[config.mk]
export PLATFORM = asap7
export DESIGN_NAME = bus_responder
export DESIGN_NICKNAME = d
export VERILOG_FILES = /design/src/rtl/bus_responder_pkg.sv /design/src/rtl/bus_timer.sv /design/src/rtl/bus_responder.sv
export SDC_FILE = /design/constraint.sdc
export NUM_CORES = 2
export LEC_CHECK = 0
export BUFFER_PORTS_ARGS = -buffer_cell BUFx4_ASAP7_75t_R
export CAP_MARGIN = 30
export CORE_MARGIN = 0.5
export CORE_UTILIZATION = 45
export CORNER = TC
export CTS_BUF_LIST = BUFx8_ASAP7_75t_R
export DETAILED_ROUTE_END_ITERATION = 8
export PLACE_DENSITY = 0.71
export SYNTH_ARGS = -nofsm -noshare
export SYNTH_HDL_FRONTEND = slang
export SYNTH_SLANG_ARGS = --single-unit
[constraint.sdc]
# times in ps, capacitances in fF
create_clock -name clk -period 530 [get_ports clk]
set_input_delay 26.5 -clock clk [delete_from_list [all_inputs] [get_ports clk]]
set_output_delay 26.5 -clock clk [all_outputs]
set_load 1 [all_outputs]
[src/rtl/bus_responder_pkg.sv]
// Shared constants for bus_responder: register offsets, control/status bit
// positions and the timer state encoding.
package bus_responder_pkg;

   localparam logic [7:0] OFF_GPIO_OUT  = 8'd0;
   localparam logic [7:0] OFF_GPIO_IN   = 8'd1;
   localparam logic [7:0] OFF_TMR_CTRL  = 8'd2;
   localparam logic [7:0] OFF_TMR_PRESC = 8'd3;
   localparam logic [7:0] OFF_TMR_CMP   = 8'd4;
   localparam logic [7:0] OFF_TMR_CNT   = 8'd5;
   localparam logic [7:0] OFF_TMR_STAT  = 8'd6;

   localparam int CTRL_EN      = 0;
   localparam int CTRL_ONESHOT = 1;
   localparam int STAT_MATCH   = 0;

   typedef enum logic [1:0] {
      TMR_IDLE = 2'd0,
      TMR_RUN  = 2'd1,
      TMR_DONE = 2'd2
   } tmr_state_t;

endpackage

[src/rtl/bus_timer.sv]
// Prescaled compare timer with oneshot mode and a sticky, write-1-to-clear
// MATCH flag. Instantiated by bus_responder when BUS_RESPONDER_TIMER_EN is defined.
module bus_timer
   import bus_responder_pkg::*;
(
   input  logic       clk,
   input  logic       reset,
   input  logic [7:0] wdata,
   input  logic       ctrl_we,
   input  logic       presc_we,
   input  logic       cmp_we,
   input  logic       stat_we,
   output logic [7:0] ctrl,
   output logic [7:0] presc,
   output logic [7:0] cmp,
   output logic [7:0] cnt,
   output logic [7:0] stat,
   output logic       irq
);

   tmr_state_t state, state_next;
   logic [7:0] pcnt;
   logic       match;
   logic       tick, hit;
   logic       enter_done, stop;

   assign tick = (state == TMR_RUN) && (pcnt == presc);
   assign hit  = tick && (cnt == cmp);

   always_ff @(posedge clk) begin
      if (reset) state <= TMR_IDLE;
      else       state <= state_next;
   end

   always_comb begin
      state_next = state;
      case (state)
         TMR_IDLE: if (ctrl_we && wdata[CTRL_EN]) state_next = TMR_RUN;
         TMR_RUN: begin
            if (ctrl_we && !wdata[CTRL_EN])     state_next = TMR_IDLE;
            else if (hit && ctrl[CTRL_ONESHOT]) state_next = TMR_DONE;
         end
         TMR_DONE: if (ctrl_we && wdata[CTRL_EN]) state_next = TMR_RUN;
         default:  state_next = TMR_IDLE;
      endcase
   end

   always_comb begin
      enter_done = (state == TMR_RUN) && (state_next == TMR_DONE);
      stop       = (state == TMR_RUN) && (state_next == TMR_IDLE);
   end

   always_ff @(posedge clk) begin
      if (reset) begin
         ctrl  <= 8'h00;
         presc <= 8'h00;
         cmp   <= 8'h00;
         cnt   <= 8'h00;
         pcnt  <= 8'h00;
         match <= 1'b0;
      end else begin
         if (ctrl_we)    ctrl <= wdata;
         // hardware EN clear takes priority over a simultaneous CTRL write
         if (enter_done) ctrl[CTRL_EN] <= 1'b0;
         if (presc_we)   presc <= wdata;
         if (cmp_we)     cmp <= wdata;
         if (stop) begin
            cnt  <= 8'h00;
            pcnt <= 8'h00;
         end else if (state == TMR_RUN) begin
            if (tick) begin
               pcnt <= 8'h00;
               cnt  <= hit ? 8'h00 : cnt + 8'd1;
            end else begin
               pcnt <= pcnt + 8'd1;
            end
         end
         if (hit)                                match <= 1'b1;
         else if (stat_we && wdata[STAT_MATCH]) match <= 1'b0;
      end
   end

   assign stat = {7'b0, match};
   assign irq  = match;

endmodule

[src/rtl/bus_responder.sv]
// Memory-mapped bus slave: RAM below MMIO_BASE, GPIO and optional timer registers
// above it. Define BUS_RESPONDER_TIMER_EN to include the timer.
module bus_responder
   import bus_responder_pkg::*;
#(
   parameter logic [7:0] MMIO_BASE   = 8'hF0,
   parameter int         SYNC_STAGES = 2
) (
   input  logic       clk,
   input  logic       reset,
   input  logic       W_R,
   input  logic [7:0] i_Address_Data_Bus,
   input  logic [7:0] i_DataOut_Bus,
   output logic [7:0] o_DataIn_Bus,
   input  logic [7:0] i_gpio_in,
   output logic [7:0] o_gpio_out,
   output logic       o_timer_irq
);

   logic [7:0] ram [0:int'(MMIO_BASE)-1];
   logic [7:0] sync [SYNC_STAGES];
   logic [7:0] gpio_out;
   logic       is_mmio;
   logic       wr_mmio;
   logic [7:0] offset;
   logic [7:0] reg_rdata;
   logic [7:0] rdata;

   assign is_mmio = (i_Address_Data_Bus >= MMIO_BASE);
   assign offset  = i_Address_Data_Bus - MMIO_BASE;
   assign wr_mmio = W_R && is_mmio;

`ifdef BUS_RESPONDER_TIMER_EN
   logic [7:0] tmr_ctrl, tmr_presc, tmr_cmp, tmr_cnt, tmr_stat;
   logic       tmr_irq;

   bus_timer u_timer (
      .clk      (clk),
      .reset    (reset),
      .wdata    (i_DataOut_Bus),
      .ctrl_we  (wr_mmio && (offset == OFF_TMR_CTRL)),
      .presc_we (wr_mmio && (offset == OFF_TMR_PRESC)),
      .cmp_we   (wr_mmio && (offset == OFF_TMR_CMP)),
      .stat_we  (wr_mmio && (offset == OFF_TMR_STAT)),
      .ctrl     (tmr_ctrl),
      .presc    (tmr_presc),
      .cmp      (tmr_cmp),
      .cnt      (tmr_cnt),
      .stat     (tmr_stat),
      .irq      (tmr_irq)
   );

   assign o_timer_irq = tmr_irq;
`else
   assign o_timer_irq = 1'b0;
`endif

   // RAM keeps its contents across reset
   always_ff @(posedge clk) begin
      if (W_R && !is_mmio) ram[i_Address_Data_Bus] <= i_DataOut_Bus;
   end

   always_ff @(posedge clk) begin
      if (reset) begin
         for (int i = 0; i < SYNC_STAGES; i++) sync[i] <= 8'h00;
      end else begin
         sync[0] <= i_gpio_in;
         for (int i = 1; i < SYNC_STAGES; i++) sync[i] <= sync[i-1];
      end
   end

   always_comb begin
      reg_rdata = 8'h00;
      case (offset)
         OFF_GPIO_OUT:  reg_rdata = gpio_out;
         OFF_GPIO_IN:   reg_rdata = sync[SYNC_STAGES-1];
`ifdef BUS_RESPONDER_TIMER_EN
         OFF_TMR_CTRL:  reg_rdata = tmr_ctrl;
         OFF_TMR_PRESC: reg_rdata = tmr_presc;
         OFF_TMR_CMP:   reg_rdata = tmr_cmp;
         OFF_TMR_CNT:   reg_rdata = tmr_cnt;
         OFF_TMR_STAT:  reg_rdata = tmr_stat;
`endif
         default:       reg_rdata = 8'h00;
      endcase
   end

   always_comb begin
      rdata = reg_rdata;
      if (!is_mmio) rdata = ram[i_Address_Data_Bus];
   end

   // read data always reflects pre-write contents of the sampled address
   always_ff @(posedge clk) begin
      if (reset) begin
         o_DataIn_Bus <= 8'h00;
         gpio_out     <= 8'h00;
      end else begin
         o_DataIn_Bus <= rdata;
         if (wr_mmio && (offset == OFF_GPIO_OUT)) gpio_out <= i_DataOut_Bus;
      end
   end

   assign o_gpio_out = gpio_out;

endmodule

; ---- Word level (Yosys, flattened, before mapping)
; Memories as Yosys holds them, arrays and structs flattened.
; Index checks and enable logic that the tools add are counted.
[word_totals]
regBits = 16
ram_bits = 1936
out_inout_bits = 17
word_cells = 23
mem_count = 2
[mem_list]
columns = memory, words, width, read_ports, rd_ports_with_merged_regs, write_ports, line
row1 = ram, 240, 8, 1, 0, 1, bus_responder.sv:20  ; logic [7:0] ram [0:int'(MMIO_BASE)-1];
row2 = sync, 2, 8, 2, 0, 2, bus_responder.sv:21  ; logic [7:0] sync [SYNC_STAGES];
[op_classes]
addsub = 1
n_lt_le_gt_ge = 1
n_eq_ne = 1
mux = 9
bitwise = 2
reduce_logical = 5
[ops]
columns = op, n
row1 = 8-bit 2-to-1 mux, 3
row2 = 8-bit one-hot mux with 2 select lines, 1
row3 = "8-bit by 1-bit equality test with 1-bit output, second input constant", 1
row4 = "8-bit >= comparator, second input constant", 1
row5 = 8-bit logical NOT, 1
row6 = "8-bit subtractor, second input constant", 1
row7 = 1-bit 2-to-1 mux, 5
row8 = 1-bit logical AND, 3
row9 = 1-bit bitwise OR, 2
row10 = 1-bit logical NOT, 1

; ---- Longest topological paths before layout
[logic_depth]
depth_word = 5
ltp_mapped = 12
ltp_nobuf = 8

; ---- Worst setup path before layout
; OpenSTA, ideal clock, no wires.
[synth_path]
path_type = input to register
from = in i_Address_Data_Bus[1]
to = mem ram[222][5]
setup_ps = 18.2
arrival_ps = 330.6
t_required_ps = 511.8
slack_ps = 181.1
path_stages = 12
n_path_buf = 8
cell_sequence = BUFx6f > BUFx12f > BUFx12f > BUFx6f > BUFx3 > AND3x1 > BUFx3 > BUFx2 > NAND2x1 > BUFx2 > NAND2x1 > OA21x2
[synth_between]
elab_chain_len = 5
[synth_rtl]
columns = item, line
row1 = from (decl), bus_responder.sv:12  ; input logic [7:0] i_Address_Data_Bus,
row2 = 8-bit >= comparator, bus_responder.sv:29  ; assign is_mmio = (i_Address_Data_Bus >= MMIO_BASE);
row3 = 1-bit logical NOT, n/a
row4 = 1-bit logical AND, bus_responder.sv:60  ; if (W_R && !is_mmio) ram[i_Address_Data_Bus] <= i_DataOut_Bus;
row5 = 1-bit 2-to-1 mux, bus_responder.sv:60
row6 = 1-bit 2-to-1 mux (not written as such), bus_responder.sv:60
row7 = to (decl), bus_responder.sv:20
; Several ways; a longest one is shown, not always the timed one.

; ---- Worst setup path in the final report
[layout_path]
from = in i_Address_Data_Bus[6]
to = mem ram[167][6]
; The elaborated chain is that of the path after synthesis.

==> flow_summary.ini <==
[global_routing]
grt_overflow_total = 0
grtUsageTotal = 0.130
first_global_vias = 82585
maximum_number_of_pins_on_one_net_before_global_route_repair = 122
grt_first_pass_wirelength_mm = 50.0

[setup_path]
rr_worst_depth = 8
worst_r2r_startpoint = ram[78][4]
cp_data_arrival_time_ps = 541
timing.rr.end = o_DataIn_Bus[4]
worst-setup-path-type = input port to flop
startpoint_type = input port
r2r_slack_ps = 189
worst-path-max-fanout = 63
critPathCaptureType = flop
cp.required_ps = 641

[floorplan]
die_y_um = 55.4
die_width_um = 55.4
design.core.area_sq_mm = 0.00295
floorplan.initialDensity = 0.451
floorplan.rows = 201
die-area_sq_mm = 0.00307
number_of_primary_i_o_pins = 44

[placed_design]
placement.setup.worst_slack_ps = 56.2
numPortBuffers = 42
gpl.final_weighted_congestion = 0.595
dpl.hpwl_mm = 21.8

[sta]
setup_viol = 0
setup_slack_ps = 100
finalHoldViolCount = 0
timing.clock.skew_ps = 10.0
max_freq_ghz = 2.33
final_max_slew_viol_count = 0
rsz0062_at_grt = no
fin_crit_ps = 430
timing.slew.headroom = 0.0535
worst_pin_slew_ps = 303
layout_worst_path_cycle_share = 0.811
setup-tns-final_ps = 0

[power_and_ir_drop]
cellPowerDensity_mw_per_mm2 = 7230
pwr-share-clk = 0.360
seq_power_share = 0.505
sw_frac_of_total = 0.244
p_leak_nw = 1300
ir_drop_v = 0.00422
p_comb_frac = 0.135
internal_power_w = 0.00751
switching_power_w = 0.00243

[detailed_routing]
wl_per_cell_um = 3.16
m4WireLength_mm = 5.26
num_vias = 95759
post-route-drc-count = 0
antenna_left = 0
first_iter_violations = 3102
m3_wirelength_from_detailed_routing_mm = 16.4
detailedRoute.firstPassIterationCount = 6
routedLengthm2_mm = 12.2
detail_route.wirelength_mm = 34.8
route.detailed.vias_per_inst = 8.71

[clock_tree]
ctsRootBufferMaster = BUFx8_ASAP7_75t_R
cts_tree = done
h-tree-depth = 4
clock_sink_count = 1952
clock_latency_late_sink_ps = 138
clk_pin_slew_ps = 16
max-clock-path-buffers = 4
cts_inserted_buffers = 229

[layout]
fillCellCount = 13755
syn_to_final_growth_pct = 3.21
final_net_count = 10238
mostFrequentLayoutCell = DFFHQNx1_ASAP7_75t_R
layout-drive-gt1-share = 0.309
final_cell_mix = DFFHQNx1_ASAP7_75t_R, NAND2x1_ASAP7_75t_R, AO21x1_ASAP7_75t_R, OA21x2_ASAP7_75t_R, INVx1_ASAP7_75t_R
antennaDiodeCount = 0

[hold_path]
hold_path_depth = 6
hold_class = input port to flop
min_from = i_DataOut_Bus[4]
timing.hold.worst_endpoint = ram[37][4]

[status]
outcome = finished, final reports clean

[logic_synthesis]
mappedNetlistArea_sq_mm = 0.00133
synth_area_per_cell_sq_um = 0.126
synth_warnings = 1
synth.yosys.seq_area_share = 0.428
syn_nets = 10612
post_synth_num_cell_types = 34
synth_cells = 10585
synth-seq-cells = 1952

[run]
max_cap_violations = 0
==> final cells by class <==
class | instances | area [sq um] | area share
clock inverter | 108 | 5.77 | 0.00420
multi-input combinational | 6680 | 644 | 0.469
inverter | 969 | 42.5 | 0.0310
tie | 1 | 0.0437 | 0.0000319
clock buffer | 304 | 53.2 | 0.0387
sequential | 1952 | 569 | 0.414
tap | 605 | 17.6 | 0.0128
timing repair buffer | 378 | 40.6 | 0.0296
==> kinds of logic (layout without fill, tap and decap cells) <==
kind of cell,after synthesis,after routing,share of synthesized area
and+or+nand+nor,3021,3021,0.200
buffers and inverters,1952,1759,0.0880
other,1,1,0.0000329
AOI/OAI and AO/OA,3659,3659,0.284
DFF,1952,1952,0.428
==> per-layer routing <==
metal,global-route usage,part of all wire,vias up
M7,0.000322,0.00029,-
M6,0.000481,0.00066,2
M5,0.0241,0.027,10
M4,0.0448,0.15,678
M3,0.259,0.47,7327
M2,0.308,0.35,52751
M1,-,-,34991
==> timing repair <==
item,in CTS,in global routing
hold buffers,96,0
setup buffers,0,0
hold endpoints to repair,768,0
==> stage by stage <==
step                       util  hold WS [ps]  cells  power [W]  area, sq um
after floorplan               -          32.5  10585    0.00628         1330
after global placement    0.443          49.2  10488    0.00644         1310
after detailed placement  0.443          49.6  10488    0.00646         1310
after CTS                 0.466         0.515  10996    0.00992         1370
after global routing      0.466          6.80  10997     0.0101         1370
final                     0.466          17.5  10997    0.00993         1370
==> worst max-delay path by stage <==
stage                          startpoint         endpoint
floorplan           i_Address_Data_Bus[1]      ram[222][5]
global placement    i_Address_Data_Bus[0]  o_DataIn_Bus[4]
detailed placement  i_Address_Data_Bus[5]      ram[154][7]
CTS                 i_Address_Data_Bus[6]      ram[167][6]
global route        i_Address_Data_Bus[6]      ram[167][6]
finish              i_Address_Data_Bus[6]      ram[167][6]
==> cell usage after synthesis <==
library cell | n | area share
AND2x2_ASAP7_75t_R | 83 | 0.0055
AND3x1_ASAP7_75t_R | 285 | 0.019
AND4x1_ASAP7_75t_R | 41 | 0.0031
AND5x1_ASAP7_75t_R | 5 | 0.00044
AO21x1_ASAP7_75t_R | 1247 | 0.082
AO221x1_ASAP7_75t_R | 7 | 0.00077
AO222x2_ASAP7_75t_R | 3 | 0.00039
AO22x1_ASAP7_75t_R | 1 | 0.000099
AO32x1_ASAP7_75t_R | 11 | 0.00096
AO33x2_ASAP7_75t_R | 8 | 0.00088
AOI21x1_ASAP7_75t_R | 11 | 0.00096
BUFx12f_ASAP7_75t_R | 2 | 0.00039
BUFx2_ASAP7_75t_R | 854 | 0.047
BUFx3_ASAP7_75t_R | 110 | 0.0072
BUFx4f_ASAP7_75t_R | 6 | 0.00053
BUFx6f_ASAP7_75t_R | 11 | 0.0012
DFFHQNx1_ASAP7_75t_R | 1952 | 0.43
INVx1_ASAP7_75t_R | 967 | 0.032
INVx2_ASAP7_75t_R | 2 | 0.000088
NAND2x1_ASAP7_75t_R | 1887 | 0.12
NOR2x1_ASAP7_75t_R | 531 | 0.035
NOR2x2_ASAP7_75t_R | 8 | 0.00088
NOR3x1_ASAP7_75t_R | 1 | 0.00012
OA211x2_ASAP7_75t_R | 953 | 0.084
OA21x2_ASAP7_75t_R | 1247 | 0.096
OA22x2_ASAP7_75t_R | 1 | 0.00011
OA33x2_ASAP7_75t_R | 155 | 0.017
OAI21x1_ASAP7_75t_R | 12 | 0.0011
OAI22x1_ASAP7_75t_R | 3 | 0.00033
OR2x2_ASAP7_75t_R | 36 | 0.0024
OR3x1_ASAP7_75t_R | 72 | 0.0047
OR4x1_ASAP7_75t_R | 63 | 0.0048
OR5x1_ASAP7_75t_R | 9 | 0.00079
TIELOx1_ASAP7_75t_R | 1 | 0.000033
==> critical path, stage by stage <==
cell	delay (ps)
BUFx2_ASAP7_75t_R	18
BUFx4_ASAP7_75t_R	36
BUFx2_ASAP7_75t_R	35
INVx1_ASAP7_75t_R	24
AND3x1_ASAP7_75t_R	56
AND2x2_ASAP7_75t_R	52
AND3x1_ASAP7_75t_R	33
BUFx6f_ASAP7_75t_R	27
NAND2x1_ASAP7_75t_R	104
NAND2x1_ASAP7_75t_R	34
OA21x2_ASAP7_75t_R	27
==> state kept, by name, summed over array words and instances (netlist names) <==
name          flops
o_DataIn_Bus      8
ram            1920
o_gpio_out        8
sync             16
==> power by group through the flow <==
stage	sequential (W)	combinational, W	clock, W
after floorplan	0.00514	0.00115	0
after global placement	0.00515	0.00129	0
after detailed placement	0.00516	0.00130	0
after CTS	0.00502	0.00132	0.00357
after global routing	0.00503	0.00139	0.00372
final	0.00502	0.00134	0.00358
Power figures use the tool's default switching activity.
